File: config.mk
export PLATFORM = ihp-sg13g2
export DESIGN_NAME = alu_seq
export DESIGN_NICKNAME = d
export VERILOG_FILES = /design/src/rtl/alu_seq_pkg.sv /design/src/rtl/alu_seq_decode.sv /design/src/rtl/alu_seq.sv
export SDC_FILE = /design/constraint.sdc
export NUM_CORES = 1
export LEC_CHECK = 0
export BUFFER_PORTS_ARGS = -buffer_cell sg13g2_buf_2
export CAP_MARGIN = 40
export CORE_AREA = 24 24 207 210
export DETAILED_ROUTE_END_ITERATION = 6
export DIE_AREA = 0 0 231 234
export PLACE_DENSITY = 0.5
export SLEW_MARGIN = 10
export SYNTH_ARGS = -nofsm -noshare
export SYNTH_HDL_FRONTEND = slang
export SYNTH_SLANG_ARGS = --single-unit
File: constraint.sdc
create_clock -name clk -period 1.3 [get_ports clk]
set_clock_uncertainty 0.1 [all_clocks]
set_input_delay 0.13 -clock clk [delete_from_list [all_inputs] [get_ports clk]]
set_output_delay 0.13 -clock clk [all_outputs]
set_load 0.02 [all_outputs]
File: src/rtl/alu_seq_pkg.sv
// alu_seq_pkg: shared constants and types for the ALU issue sequencer.
// Holds the ALU code map, the opcode map, FSM/branch enums and operand
// extension helpers used by alu_seq and alu_seq_decode.
package alu_seq_pkg;

  localparam int unsigned DATA_W = 32;
  localparam int unsigned IMM_W  = 16;
  localparam int unsigned CNT_W  = 4;

  // ALU function codes driven onto the ALU opcode input
  localparam logic [4:0] ALU_ADD  = 5'd0;
  localparam logic [4:0] ALU_SUB  = 5'd1;
  localparam logic [4:0] ALU_PAS1 = 5'd2;
  localparam logic [4:0] ALU_MUL  = 5'd3;
  localparam logic [4:0] ALU_DIV  = 5'd4;
  localparam logic [4:0] ALU_PAS2 = 5'd5;
  localparam logic [4:0] ALU_LE   = 5'd6;
  localparam logic [4:0] ALU_GE   = 5'd7;

  // Request opcodes; everything above OP_STORE is illegal
  localparam logic [5:0] OP_ADD   = 6'h00;
  localparam logic [5:0] OP_SUB   = 6'h01;
  localparam logic [5:0] OP_MOV   = 6'h02;
  localparam logic [5:0] OP_MUL   = 6'h03;
  localparam logic [5:0] OP_DIV   = 6'h04;
  localparam logic [5:0] OP_LOADI = 6'h05;
  localparam logic [5:0] OP_SLT   = 6'h06;
  localparam logic [5:0] OP_SGT   = 6'h07;
  localparam logic [5:0] OP_BEQ   = 6'h08;
  localparam logic [5:0] OP_BNE   = 6'h09;
  localparam logic [5:0] OP_ADDI  = 6'h0A;
  localparam logic [5:0] OP_SUBI  = 6'h0B;
  localparam logic [5:0] OP_LOAD  = 6'h0C;
  localparam logic [5:0] OP_STORE = 6'h0D;

  typedef enum logic [1:0] {
    IDLE = 2'd0,
    EXEC = 2'd1,
    RESP = 2'd2
  } state_e;

  typedef enum logic [1:0] {
    BR_NONE = 2'd0,
    BR_EQ   = 2'd1,
    BR_NE   = 2'd2
  } branch_e;

  function automatic logic [DATA_W-1:0] sext_imm(input logic [IMM_W-1:0] imm);
    return {{(DATA_W-IMM_W){imm[IMM_W-1]}}, imm};
  endfunction

  function automatic logic [DATA_W-1:0] zext_imm(input logic [IMM_W-1:0] imm);
    return {{(DATA_W-IMM_W){1'b0}}, imm};
  endfunction

endpackage

File: src/rtl/alu_seq_decode.sv
// alu_seq_decode: combinational opcode decode for the ALU sequencer.
// Maps a request opcode to the ALU code, operand selection, multicycle flag,
// branch type and illegal flag.
// Optional macro ALU_SEQ_DIVZ_TRAP_EN: when defined, DIV with a zero divisor
// is reported illegal instead of being issued.
module alu_seq_decode
  import alu_seq_pkg::*;
(
  input  logic [5:0]        op_i,
  input  logic [DATA_W-1:0] a_i,
  input  logic [DATA_W-1:0] b_i,
  input  logic [IMM_W-1:0]  imm_i,
  output logic [4:0]        alu_code_o,
  output logic [DATA_W-1:0] data1_o,
  output logic [DATA_W-1:0] data2_o,
  output logic              multicycle_o,
  output branch_e           branch_o,
  output logic              illegal_o
);

  // Opcode table: every output gets a default, then per-op overrides
  always_comb begin
    alu_code_o   = ALU_ADD;
    data1_o      = a_i;
    data2_o      = b_i;
    multicycle_o = 1'b0;
    branch_o     = BR_NONE;
    illegal_o    = 1'b0;
    case (op_i)
      OP_ADD:   alu_code_o = ALU_ADD;
      OP_SUB:   alu_code_o = ALU_SUB;
      OP_MOV:   alu_code_o = ALU_PAS1;
      OP_MUL: begin
        alu_code_o   = ALU_MUL;
        multicycle_o = 1'b1;
      end
      OP_DIV: begin
        alu_code_o   = ALU_DIV;
        multicycle_o = 1'b1;
`ifdef ALU_SEQ_DIVZ_TRAP_EN
        illegal_o    = (b_i == '0);
`endif
      end
      OP_LOADI: begin
        alu_code_o = ALU_PAS2;
        data2_o    = zext_imm(imm_i);
      end
      OP_SLT:   alu_code_o = ALU_LE;
      OP_SGT:   alu_code_o = ALU_GE;
      OP_BEQ: begin
        alu_code_o = ALU_SUB;
        branch_o   = BR_EQ;
      end
      OP_BNE: begin
        alu_code_o = ALU_SUB;
        branch_o   = BR_NE;
      end
      OP_ADDI, OP_LOAD, OP_STORE: begin
        alu_code_o = ALU_ADD;
        data2_o    = sext_imm(imm_i);
      end
      OP_SUBI: begin
        alu_code_o = ALU_SUB;
        data2_o    = sext_imm(imm_i);
      end
      default:  illegal_o = 1'b1;
    endcase
  end

endmodule

File: src/rtl/alu_seq.sv
// alu_seq: issue sequencer for the external combinational ALU.
// Accepts one request (valid/ready), drives registered ALU inputs for the
// op's latency (MULDIV_CYCLES for MUL/DIV, which are multicycle paths),
// captures the result and returns it through a valid/ready response.
// Optional macro ALU_SEQ_DIVZ_TRAP_EN (handled in alu_seq_decode) traps
// DIV by zero as an illegal op.
module alu_seq
  import alu_seq_pkg::*;
#(
  parameter int unsigned MULDIV_CYCLES = 4
) (
  input  logic        clk,
  input  logic        rst_n,
  input  logic        req_valid,
  output logic        req_ready,
  input  logic [5:0]  req_op,
  input  logic [31:0] req_a,
  input  logic [31:0] req_b,
  input  logic [15:0] req_imm,
  output logic [4:0]  alu_code,
  output logic [31:0] alu_data1,
  output logic [31:0] alu_data2,
  input  logic [31:0] alu_result,
  input  logic        alu_zero,
  output logic        rsp_valid,
  input  logic        rsp_ready,
  output logic [31:0] rsp_result,
  output logic        rsp_branch_taken,
  output logic        rsp_illegal
);

  // Counter preload so EXEC lasts exactly MULDIV_CYCLES cycles for MUL/DIV
  localparam logic [CNT_W-1:0] CNT_MC = CNT_W'(MULDIV_CYCLES - 1);

  logic [4:0]        dec_code;
  logic [DATA_W-1:0] dec_data1;
  logic [DATA_W-1:0] dec_data2;
  logic              dec_mc;
  branch_e           dec_branch;
  logic              dec_illegal;

  state_e            state_q,  state_d;
  logic [CNT_W-1:0]  cnt_q,    cnt_d;
  branch_e           branch_q, branch_d;
  logic [4:0]        code_q,   code_d;
  logic [DATA_W-1:0] data1_q,  data1_d;
  logic [DATA_W-1:0] data2_q,  data2_d;
  logic [DATA_W-1:0] result_q, result_d;
  logic              taken_q,  taken_d;
  logic              illegal_q, illegal_d;

  alu_seq_decode u_decode (
    .op_i         (req_op),
    .a_i          (req_a),
    .b_i          (req_b),
    .imm_i        (req_imm),
    .alu_code_o   (dec_code),
    .data1_o      (dec_data1),
    .data2_o      (dec_data2),
    .multicycle_o (dec_mc),
    .branch_o     (dec_branch),
    .illegal_o    (dec_illegal)
  );

  // Next-state logic: accept in IDLE, count down in EXEC, hand off in RESP
  always_comb begin
    state_d   = state_q;
    cnt_d     = cnt_q;
    branch_d  = branch_q;
    code_d    = code_q;
    data1_d   = data1_q;
    data2_d   = data2_q;
    result_d  = result_q;
    taken_d   = taken_q;
    illegal_d = illegal_q;
    case (state_q)
      IDLE: begin
        if (req_valid) begin
          if (dec_illegal) begin
            // Illegal ops never reach the ALU; its inputs keep old values
            result_d  = '0;
            taken_d   = 1'b0;
            illegal_d = 1'b1;
            state_d   = RESP;
          end else begin
            code_d   = dec_code;
            data1_d  = dec_data1;
            data2_d  = dec_data2;
            branch_d = dec_branch;
            cnt_d    = dec_mc ? CNT_MC : '0;
            state_d  = EXEC;
          end
        end
      end
      EXEC: begin
        if (cnt_q == '0) begin
          result_d  = alu_result;
          illegal_d = 1'b0;
          case (branch_q)
            BR_EQ:   taken_d = alu_zero;
            BR_NE:   taken_d = !alu_zero;
            default: taken_d = 1'b0;
          endcase
          state_d = RESP;
        end else begin
          cnt_d = cnt_q - 1'b1;
        end
      end
      RESP: begin
        if (rsp_ready) state_d = IDLE;
      end
      default: state_d = IDLE;
    endcase
  end

  // State and output registers; async reset abandons any op in flight
  always_ff @(posedge clk or negedge rst_n) begin
    if (!rst_n) begin
      state_q   <= IDLE;
      cnt_q     <= '0;
      branch_q  <= BR_NONE;
      code_q    <= '0;
      data1_q   <= '0;
      data2_q   <= '0;
      result_q  <= '0;
      taken_q   <= 1'b0;
      illegal_q <= 1'b0;
    end else begin
      state_q   <= state_d;
      cnt_q     <= cnt_d;
      branch_q  <= branch_d;
      code_q    <= code_d;
      data1_q   <= data1_d;
      data2_q   <= data2_d;
      result_q  <= result_d;
      taken_q   <= taken_d;
      illegal_q <= illegal_d;
    end
  end

  assign req_ready        = (state_q == IDLE);
  assign rsp_valid        = (state_q == RESP);
  assign alu_code         = code_q;
  assign alu_data1        = data1_q;
  assign alu_data2        = data2_q;
  assign rsp_result       = result_q;
  assign rsp_branch_taken = taken_q;
  assign rsp_illegal      = illegal_q;

endmodule

Word level (Yosys, flattened, before mapping):

Cells that the tools add are included.

* register bits after elaboration: 111
* bits in latches: 0
* memory bits (writable): 0
* memory bits (read-only): 0
* input bits: 123
* output and inout port bits: 105
* memories: 0

* add/subtract/negate cells: 1
* $mul: 0
* divide/modulo/power cells: 0
* $lt $le $gt $ge: 0
* eq/ne operators: 23
* shift-type cells: 0
* mux-type cells: 27
* bitwise logic cells: 0
* reductions and logical operators: 13

Operator list (count)
* $pmux 32 s2: 2
* $mux 32: 3
* $eq 6x4->1 const B: 6
* $eq 6x3->1 const B: 4
* $pmux 3 s7: 1
* $reduce_or 14->1: 1
* $eq 6x2->1 const B: 2
* $mux 4: 3
* $mux 2: 5
* $ne 2x2->1 const B: 5
* $pmux 4 s2: 1
* $reduce_and 4->1: 2
* $reduce_or 4->1: 2
* $mux 1: 7
* $eq 6x1->1 const B: 1
* $logic_not 6->1: 1
* $pmux 1 s2: 3
* $pmux 2 s3: 1
* $reduce_and 3->1: 2
* $eq 2x1->1 const B: 2
* $eq 2x2->1 const B: 2
* $logic_not 4->1: 1
* $pmux 2 s2: 1
* $sub 4x1->4 const B: 1
* 5 further kinds: 5

Depth between registers and ports, before layout:

Gate-level depths: netlist (run 1).

* depth in word-level cells: 7
* depth in mapped cells: 8
* mapped depth without buffers: 4

Cells and area by module:

Synthesis (run 1) repeated with hierarchy kept, for this count alone.

* cells, all modules: 572
* area, all modules: 11225.0 sq um

Modules (own cells, without submodules)
* alu_seq: instances 1, cells each 305, area each 8505.8 sq um, seq. area each 5437.8 sq um
* alu_seq_decode: instances 1, cells each 267, area each 2719.1 sq um, seq. area each 0.0 sq um

Worst setup path before layout (run 1):

OpenSTA, ideal clock, no wires.

* path type: reg-to-reg
* from: register state_q[0]
* to: register data2_q[21] (netlist: alu_data2[21])
* data arrival time: 0.931 ns
* required time: 1.072 ns
* path slack: 0.141 ns
* cell stages (with the launch flop): 9
* clock period less this slack: 1.159 ns
* path through: dfrbpq_1 -> buf_4 -> nor2_2 -> and4_1 -> buf_4 -> and2_1 -> buf_8 -> buf_16 -> a22oi_1

* longest elaborated chain between the ends: 2

Ends and longest elaborated chain
* from (decl): line alu_seq.sv:42 `state_e state_q, state_d;`
* from (signal assigned): line alu_seq.sv:129 `state_q <= state_d;`
* $logic_not 2->1
* named net req_ready: line alu_seq.sv:15 `output logic req_ready,`
* $reduce_and 3->1 (no source line)
* to (signal assigned): line alu_seq.sv:134 `data2_q <= data2_d;`
* to (decl): line alu_seq.sv:47 `logic [DATA_W-1:0] data2_q, data2_d;`

The timed path passes the listed nets, and every way through them passes these cells.
A chain may end at the register's enable or synchronous reset.

Final worst setup path (run 1):

* from: input req_op[0]
* to: register data2_q[8] (netlist: alu_data2[8])

* longest elaborated chain between the ends: 3

Ends and longest elaborated chain
* from (decl): line alu_seq.sv:16 `input logic [5:0] req_op,`
* $eq 6x1->1 (tied with other cells): line alu_seq_decode.sv:29 `case (op_i)`
* $reduce_or 14->1 (no source line) / $reduce_or 4->1 (equally long branches)
* $reduce_and 3->1 (no source line) / $pmux 32 s2 (equally long branches)

Parallel ways exist; a longest one is shown, timed or not.

==> flow_summary.toml, run 1 <==
[sta]
final.min_clock_period_ps = 1230
finalSetupViolCount = 0
worst_slew_pin_slew_ps = 269
hold_viol_final = 0
post-route-period-util = 0.947
slew_violations = 0
setup_tns_ps = 0
drv_fanout = 1
relSlewSlack = 0.893
fin_hold_ws_ps = 15.7
fmax_ghz = 0.812

[clock_tree]
cts_tree = "done"
clock_path_buffers = 2
htree_levels = 4
cts_buffers = 17
clockRootBuffer = "buf_8"
worstSkewPairLatency_ps = 300
path_clk_slew_ps = 30
clock-sinks = 109

[floorplanning]
die_h_um = 234
start_util = 0.298
taps = 0
core_sq_mm = 0.0332
die_width_um = 231
placementRows = 48
die-area_sq_mm = 0.0541
io_pins = 228

[final_layout]
drive_gt1_frac = 0.295
layout_common_cells = "buf_2 (245), dfrbpq_1 (109), dlygate4sd3_1 (105)"
final_common_cell = "buf_2"
antenna-diode-count = 0
syn_to_final_growth_pct = 48.3
final_cells = 964
fill_cells = 1956
nets = 1086

[grt]
track_usage = 0.0674
grtUsagemetal4 = 0.00137
grt_max_degree = 17
use_metal2 = 0.163
grt_busiest_layer = "Metal2"
grt_antenna_before_repair = 0
grt_pass1_vias = 5898
grt.metal3_usage = 0.111
gr-total-overflow = 0
grt_pass1_wl_um = 42000

[worst_setup_path]
cp_slowest_cell = "dlygate4sd3_1"
cp_max_fo = 8
critical-path-max-stage-delay_ps = 360
worst-path-buf-inv = 4
worstSetupPathType = "input port to register"
cp_top_family = "buffers and inverters"
crit_arrival_ps = 1300
startpoint_type = "input port"
end_kind = "register"
required_ps = 1360
cp_cell_sequence = "dlygate4sd3_1 -> buf_2 -> o21ai_1 -> o21ai_1 -> buf_1 -> buf_2 -> a21oi_1 -> a22oi_1"

[power_and_ir_drop]
power_mw = 14.5
power_density_mw_per_mm2 = 991
leakagePower_nw = 1290
peakVddDrop_mv = 11.8

[drt]
wl_metal2_um = 14500
drt_first_pass_iters = 4
drt_iter0_markers = 232
wl_metal3_um = 12400
wl_per_cell_um = 28.3
route.vias.total = 5308
routed_via_density = 5.51
drc = 0
final_antenna_net_count = 0
wl_metal4_um = 283
wl_um = 27200

[job]
cap_violations = 0

[synthesis]
ys_seq_area_frac = 0.540
mappedNetlistArea_sq_mm = 0.00988
synth.distinct_cells = 29
syn_inst = 563
yosys_warnings = 1
ys_seq_elements = 109
synth_area_per_cell_sq_um = 17.6

[outcome]
status = "complete, but fails checks"
violations = "max-fanout violations"

[placed_design]
routabilityCongestion = 0.585
io_buffers = 225
placed_cells = 837
dp_hpwl_um = 21600

[min_path]
hold_path_class = "input port to register"
routing by layer:
metal | part of all wire | vias to the layer above
Metal5 | 0 | -
Metal4 | 0.010 | 0
Metal3 | 0.46 | 45
Metal2 | 0.53 | 2475
Metal1 | - | 2788
worst register-to-register path: stages (launching register included):
cell      delay (ps)
dfrbpq_1         200
or4_1            270
buf_4            120
buf_1            130
buf_1            120
a21oi_1          100
o21ai_1           60
report_power, final:
part / total (mW) / switching (mW) / internal, mW
Clock: 2.82 / 0.970 / 1.85
Sequential: 7.05 / 0.584 / 6.47
Combinational: 4.66 / 2.54 / 2.12
Total: 14.5 / 4.09 / 10.4
kinds of logic after synthesis:
| logic type | after synthesis | share of synthesized area |
|---|---|---|
| xor gates and xnor gates | 1 | 0.00147 |
| and+or+nand+nor | 127 | 0.117 |
| other | 1 | 0.000734 |
| DFF | 109 | 0.540 |
| buffers and inverters | 121 | 0.113 |
| muxes | 34 | 0.0624 |
| AOI/OAI and AO/OA | 170 | 0.165 |
cell type report:
| type | instances | area (sq um) | share of cell area |
|---|---|---|---|
| repair buffers | 433 | 4720 | 0.322 |
| flip-flops and latches | 109 | 5340 | 0.364 |
| clock inverters | 3 | 16.3 | 0.00111 |
| tie cells | 2 | 14.5 | 0.000990 |
| clock buffers | 17 | 749 | 0.0511 |
| multi-input cells | 332 | 3450 | 0.235 |
| inverters | 68 | 370 | 0.0253 |
through the flow:
stage | worst slack (ps) | util | area, sq um
floorplan | 141 | - | 9890
global placement | -18.3 | 0.365 | 12100
detailed placement | -67.4 | 0.365 | 12100
CTS | 44.6 | 0.440 | 14600
global route | -3.54 | 0.442 | 14700
finish | 68.5 | 0.442 | 14700
sequential cells by signal, summed over array words and instances, names as in the netlist:
| name | flops |
|---|---|
| rsp_illegal | 1 |
| alu_data2 | 32 |
| alu_data1 | 32 |
| branch_q | 2 |
| cnt_q | 4 |
| alu_code | 3 |
| rsp_branch_taken | 1 |
| rsp_result | 32 |
| state_q | 2 |
final timing paths:
path,start,cells past startpoint,to,slack [ps]
max,req_op[0],8,alu_data2[8]$_DFFE_PN0P_,70
min,alu_result[12],5,rsp_result[12]$_DFFE_PN0P_,20
max reg2reg,cnt_q[1]$_DFFE_PN0P_,6,rsp_result[15]$_DFFE_PN0P_,70
min reg2reg,alu_data2[12]$_DFFE_PN0P_,2,alu_data2[12]$_DFFE_PN0P_,190
max in group asynchronous,rst_n,3,rsp_result[22]$_DFFE_PN0P_,660
min in group asynchronous,rst_n,1,alu_data2[5]$_DFFE_PN0P_,40
synthesized netlist by cell type:
master / count / share of area
nor4_1: 2 / 0.0022
buf_1: 20 / 0.015
nand3b_1: 2 / 0.0026
nand2_1: 5 / 0.0037
dfrbpq_1: 109 / 0.54
a221oi_1: 3 / 0.0044
a21oi_1: 50 / 0.046
o21ai_1: 80 / 0.073
buf_2: 9 / 0.0083
or2_1: 1 / 0.00092
nand4_1: 3 / 0.0033
xor2_1: 1 / 0.0015
nor2_1: 8 / 0.0059
a22oi_1: 34 / 0.037
buf_8: 12 / 0.029
and4_1: 1 / 0.0015
nand3_1: 6 / 0.0055
buf_16: 2 / 0.0092
buf_4: 10 / 0.015
and2_1: 18 / 0.017
or4_1: 1 / 0.0015
tielo: 1 / 0.00073
nor2_2: 2 / 0.0022
nor3_1: 34 / 0.031
nor2b_1: 7 / 0.0064
mux2_1: 34 / 0.062
a21o_1: 3 / 0.0039
nand2b_1: 37 / 0.034
inv_1: 68 / 0.037
what timing repair did:
action                                  4_1_cts  5_1_grt
gates cloned                                  0        0
gates resized for setup                       0       11
hold endpoints to repair                     98        0
pin swaps                                     1        1
endpoints found under the setup margin       19       22
setup buffers                                 1        1
hold buffers                                105        0
Power figures use the tool's default switching activity.
==> inputs of run 2 (changes only) <==
RECOVER_POWER = 100   (was not set)
==> flow_summary.toml, run 2 (synthesis gave the netlist of run 1 again) <==
[drt]
wl_metal3_um = 12400
drc = 0
drt_first_pass_iters = 4
final_antenna_net_count = 0
wl_metal2_um = 14400
drt_iter0_markers = 209
wl_per_cell_um = 28.1
wl_metal4_um = 285
topRoutingLayerUsed = "Metal5"
route.vias.total = 5302
wl_um = 27100
routed_via_density = 5.50

[final_layout]
fin_util = 0.435
final_common_cell = "buf_1"
syn_to_final_growth_pct = 45.9
antenna-diode-count = 0
fill_cells = 2008
nets = 1086
layout_common_cells = "buf_1 (179), buf_2 (137), dfrbpq_1 (109)"
drive_gt1_frac = 0.179

[sta]
setup_slack_ps = 66.8
final.min_clock_period_ps = 1230
slew_violations = 0
worst_slew_pin_slew_ps = 269
fmax_ghz = 0.811
setup_tns_ps = 0
drv_fanout = 1
relSlewSlack = 0.893
finalSetupViolCount = 0
fin_hold_ws_ps = 15.9
hold_viol_final = 0
post-route-period-util = 0.949

[grt]
grt_pass1_wl_um = 42000
track_usage = 0.0674
gr-total-overflow = 0
grt_max_degree = 17
grt_pass1_vias = 5898
grt_antenna_before_repair = 0

[clock_tree]
cts_buffers = 17
clockRootBuffer = "buf_8"
clock_path_buffers = 2
path_clk_slew_ps = 30
worstSkewPairLatency_ps = 300
htree_levels = 4
cts_tree = "done"
clock-sinks = 109

[power_and_ir_drop]
p_int_mw = 10.1
seqPwrFrac = 0.494
power_mw = 14.2
power_frac_comb = 0.308
swShare = 0.286
p_clk_frac = 0.198
p_switching_mw = 4.07
power_density_mw_per_mm2 = 986
peakVddDrop_mv = 12.3
leakagePower_nw = 1290

[outcome]
status = "complete, but fails checks"
violations = "max-fanout violations"

[min_path]
hold_path_class = "input port to register"

[worst_setup_path]
cp_max_fo = 8
startpoint_type = "input port"
required_ps = 1360
end_kind = "register"
worstSetupPathType = "input port to register"
crit_arrival_ps = 1300

[placed_design]
routabilityCongestion = 0.585
dp_hpwl_um = 21600
pre_cts_slack_ps = -67.4
io_buffers = 225

[floorplanning]
core_sq_mm = 0.0332
die_h_um = 234
taps = 0
start_util = 0.298
die-area_sq_mm = 0.0541
placementRows = 48
io_pins = 228
die_width_um = 231

[job]
cap_violations = 0
run 2: changes by cell type in the layout (fill, tap and decap cells not counted):
cell and change:
buf_1 +111, buf_2 -108, buf_4 -1, buf_8 -2
run 2: per-stage QoR:
stage               area [sq um]  instances
global route               14400        964
detailed placement         12100        837
CTS                        14600        963
finish                     14400        964
global placement           12100        837
floorplan                   9890        564
run 2: what timing repair did:
item,CTS,global route
hold endpoints to repair,98,0
gates cloned,0,0
gates resized for setup,0,11
pin swaps,1,1
setup buffers,1,1
hold buffers,105,0
endpoints found under the setup margin,19,22
run 2: power groups by stage:
stage / Sequential (mW) / Clock, mW / Combinational, mW
5_1_grt: 7.16 / 3.02 / 4.83
4_1_cts: 7.06 / 2.91 / 4.68
2_1_floorplan: 7.69 / 0 / 1.93
3_3_place_gp: 7.08 / 0 / 4.42
3_5_place_dp: 7.08 / 0 / 4.48
6_report: 7.03 / 2.81 / 4.37
run 2: critical path, cell delays in order:
cell and delay, ps:
dlygate4sd3_1 360, buf_2 110, o21ai_1 90, o21ai_1 90, buf_1 170, buf_2 160, a21oi_1 90, a22oi_1 80
run 2: layout make-up:
cell class                 count  area (sq um)  area share
timing repair buffer         433          4490       0.311
multi-input combinational    332          3450       0.239
sequential                   109          5340       0.370
clock inverter                 3          16.3     0.00113
tie                            2          14.5     0.00101
inverter                      68           370      0.0257
clock buffer                  17           749      0.0520
run 2: final timing paths:
kind                                         endpoint  slack [ps]  cells past startpoint                 startpoint
setup / recovery             alu_data2[8]$_DFFE_PN0P_          70                      8                  req_op[0]
min in group asynchronous    alu_data2[5]$_DFFE_PN0P_         120                      1                      rst_n
hold reg to reg             alu_data2[12]$_DFFE_PN0P_         200                      2  alu_data2[12]$_DFFE_PN0P_
hold / removal             rsp_result[12]$_DFFE_PN0P_          20                      5             alu_result[12]
setup reg to reg           rsp_result[15]$_DFFE_PN0P_          70                      6       cnt_q[1]$_DFFE_PN0P_
max in group asynchronous  rsp_result[22]$_DFFE_PN0P_         410                      3                      rst_n
run 2: layer usage:
metal	vias to the layer above	track usage
Metal3	49	0.111
Metal1	2787	-
Metal5	-	0
Metal2	2464	0.163
Metal4	2	0.00137
==> inputs of run 3 (changes only) <==
REMOVE_ABC_BUFFERS = 1   (was not set)
==> flow_summary.toml, run 3 (synthesis gave the netlist of run 1 again) <==
[outcome]
status = "complete, but fails checks"
violations = "max-fanout violations"

[worst_setup_path]
cp_max_fo = 8
crit_arrival_ps = 1290
required_ps = 1360
startpoint_type = "register"
worstSetupPathType = "register to register"
end_kind = "register"

[grt]
grt_max_degree = 17
grt_pass1_vias = 5809
gr-total-overflow = 0
grt_pass1_wl_um = 41500
track_usage = 0.0676
grt_antenna_before_repair = 0

[placed_design]
routabilityCongestion = 0.593
pre_cts_slack_ps = -92.6
place_area_sq_mm = 0.0122
io_buffers = 225
dp_hpwl_um = 22700

[job]
cap_violations = 0

[sta]
final.min_clock_period_ps = 1240
rsz0062_at_grt = "false"
relSlewSlack = 0.903
worst_slew_pin_slew_ps = 242
finalSetupViolCount = 0
hold_viol_final = 0
slew_violations = 0
fmax_ghz = 0.809
post-route-period-util = 0.950
setup_slack_ps = 64.5
drv_fanout = 1

[final_layout]
multiInputGateArea_sq_mm = 0.00342
final_common_cell = "buf_1"
antenna-diode-count = 0
drive_gt1_frac = 0.176
syn_to_final_growth_pct = 45.7
seqCellArea_sq_mm = 0.00534
nets = 1083
layout_common_cells = "buf_1 (177), buf_2 (135), dfrbpq_1 (108)"
fill_cells = 2045
final_area_sq_mm = 0.0144
fin_util = 0.434

[drt]
drc = 0
routed_via_density = 5.47
wl_per_cell_um = 29.0
route.vias.total = 5254
wl_um = 27800
drt_iter0_markers = 197
drt_first_pass_iters = 4
final_antenna_net_count = 0

[clock_tree]
clock-sinks = 109
cts_tree = "done"
htree_levels = 4
clockRootBuffer = "buf_8"
cts_buffers = 17
worstSkewPairLatency_ps = 300
clock_path_buffers = 2
path_clk_slew_ps = 30

[floorplanning]
placementRows = 48
io_pins = 228
die_width_um = 231
core_sq_mm = 0.0332
taps = 0
start_util = 0.298
die-area_sq_mm = 0.0541
die_h_um = 234

[power_and_ir_drop]
power_density_mw_per_mm2 = 988
leakagePower_nw = 1280
peakVddDrop_mv = 9.19

[min_path]
hold_path_class = "input port to register"
==> run 3: worst paths after layout <==
| check | endpoint | start | cells past startpoint | slack [ps] |
|---|---|---|---|---|
| max | rsp_result[23]$_DFFE_PN0P_ | cnt_q[1]$_DFFE_PN0P_ | 6 | 60 |
| min | alu_code[0]$_DFFE_PN0P_ | req_op[0] | 3 | 10 |
| max reg2reg | rsp_result[23]$_DFFE_PN0P_ | cnt_q[1]$_DFFE_PN0P_ | 6 | 60 |
| min reg2reg | alu_code[0]$_DFFE_PN0P_ | alu_code[0]$_DFFE_PN0P_ | 2 | 190 |
| max in group asynchronous | alu_data2[21]$_DFFE_PN0P_ | rst_n | 3 | 520 |
| min in group asynchronous | alu_data1[30]$_DFFE_PN0P_ | rst_n | 2 | 230 |
==> run 3: area by class of cell <==
class / instances / area share
clock inverter: 3 / 0.00113
tie: 2 / 0.00101
inverter: 68 / 0.0257
timing repair buffer: 430 / 0.312
multi-input combinational: 332 / 0.237
sequential: 109 / 0.371
clock buffer: 17 / 0.0520
==> run 3: power breakdown <==
part | switching, mW | internal (mW) | total, mW
logic | 2.58 | 1.82 | 4.40
clock network | 0.957 | 1.85 | 2.81
registers | 0.550 | 6.47 | 7.02
total | 4.09 | 10.1 | 14.2
==> run 3: worst max-delay path, stage by stage, from the launching register on <==
cell,delay (ps)
dfrbpq_1,210
or4_1,230
buf_2,130
buf_2,130
nor3_1,110
a21oi_1,70
o21ai_1,120
==> run 3: per-stage QoR <==
step / power, mW / setup TNS (ps) / hold WS, ps / cells
global route: 15.0 / 0 / 3.29 / 961
finish: 14.2 / 0 / 13.0 / 961
global placement: 11.6 / -231 / 184 / 835
detailed placement: 11.6 / -766 / 184 / 836
floorplan: 9.38 / -212380 / 127 / 511
CTS: 14.7 / 0 / 0.447 / 960
==> run 3: layer usage <==
metal / vias to the layer above / track usage / wire [um]
Metal4: 0 / 0 / 162
Metal2: 2421 / 0.156 / 14300
Metal3: 42 / 0.118 / 13400
Metal5: - / 0 / 0
Metal1: 2791 / - / -
==> run 3: what timing repair did <==
item	in CTS	in global routing
pin swaps	0	2
resized for setup	2	6
hold buffers	103	0
setup buffers	1	1
setup endpoints to repair	12	14
hold endpoints to repair	96	0
cloned	0	0
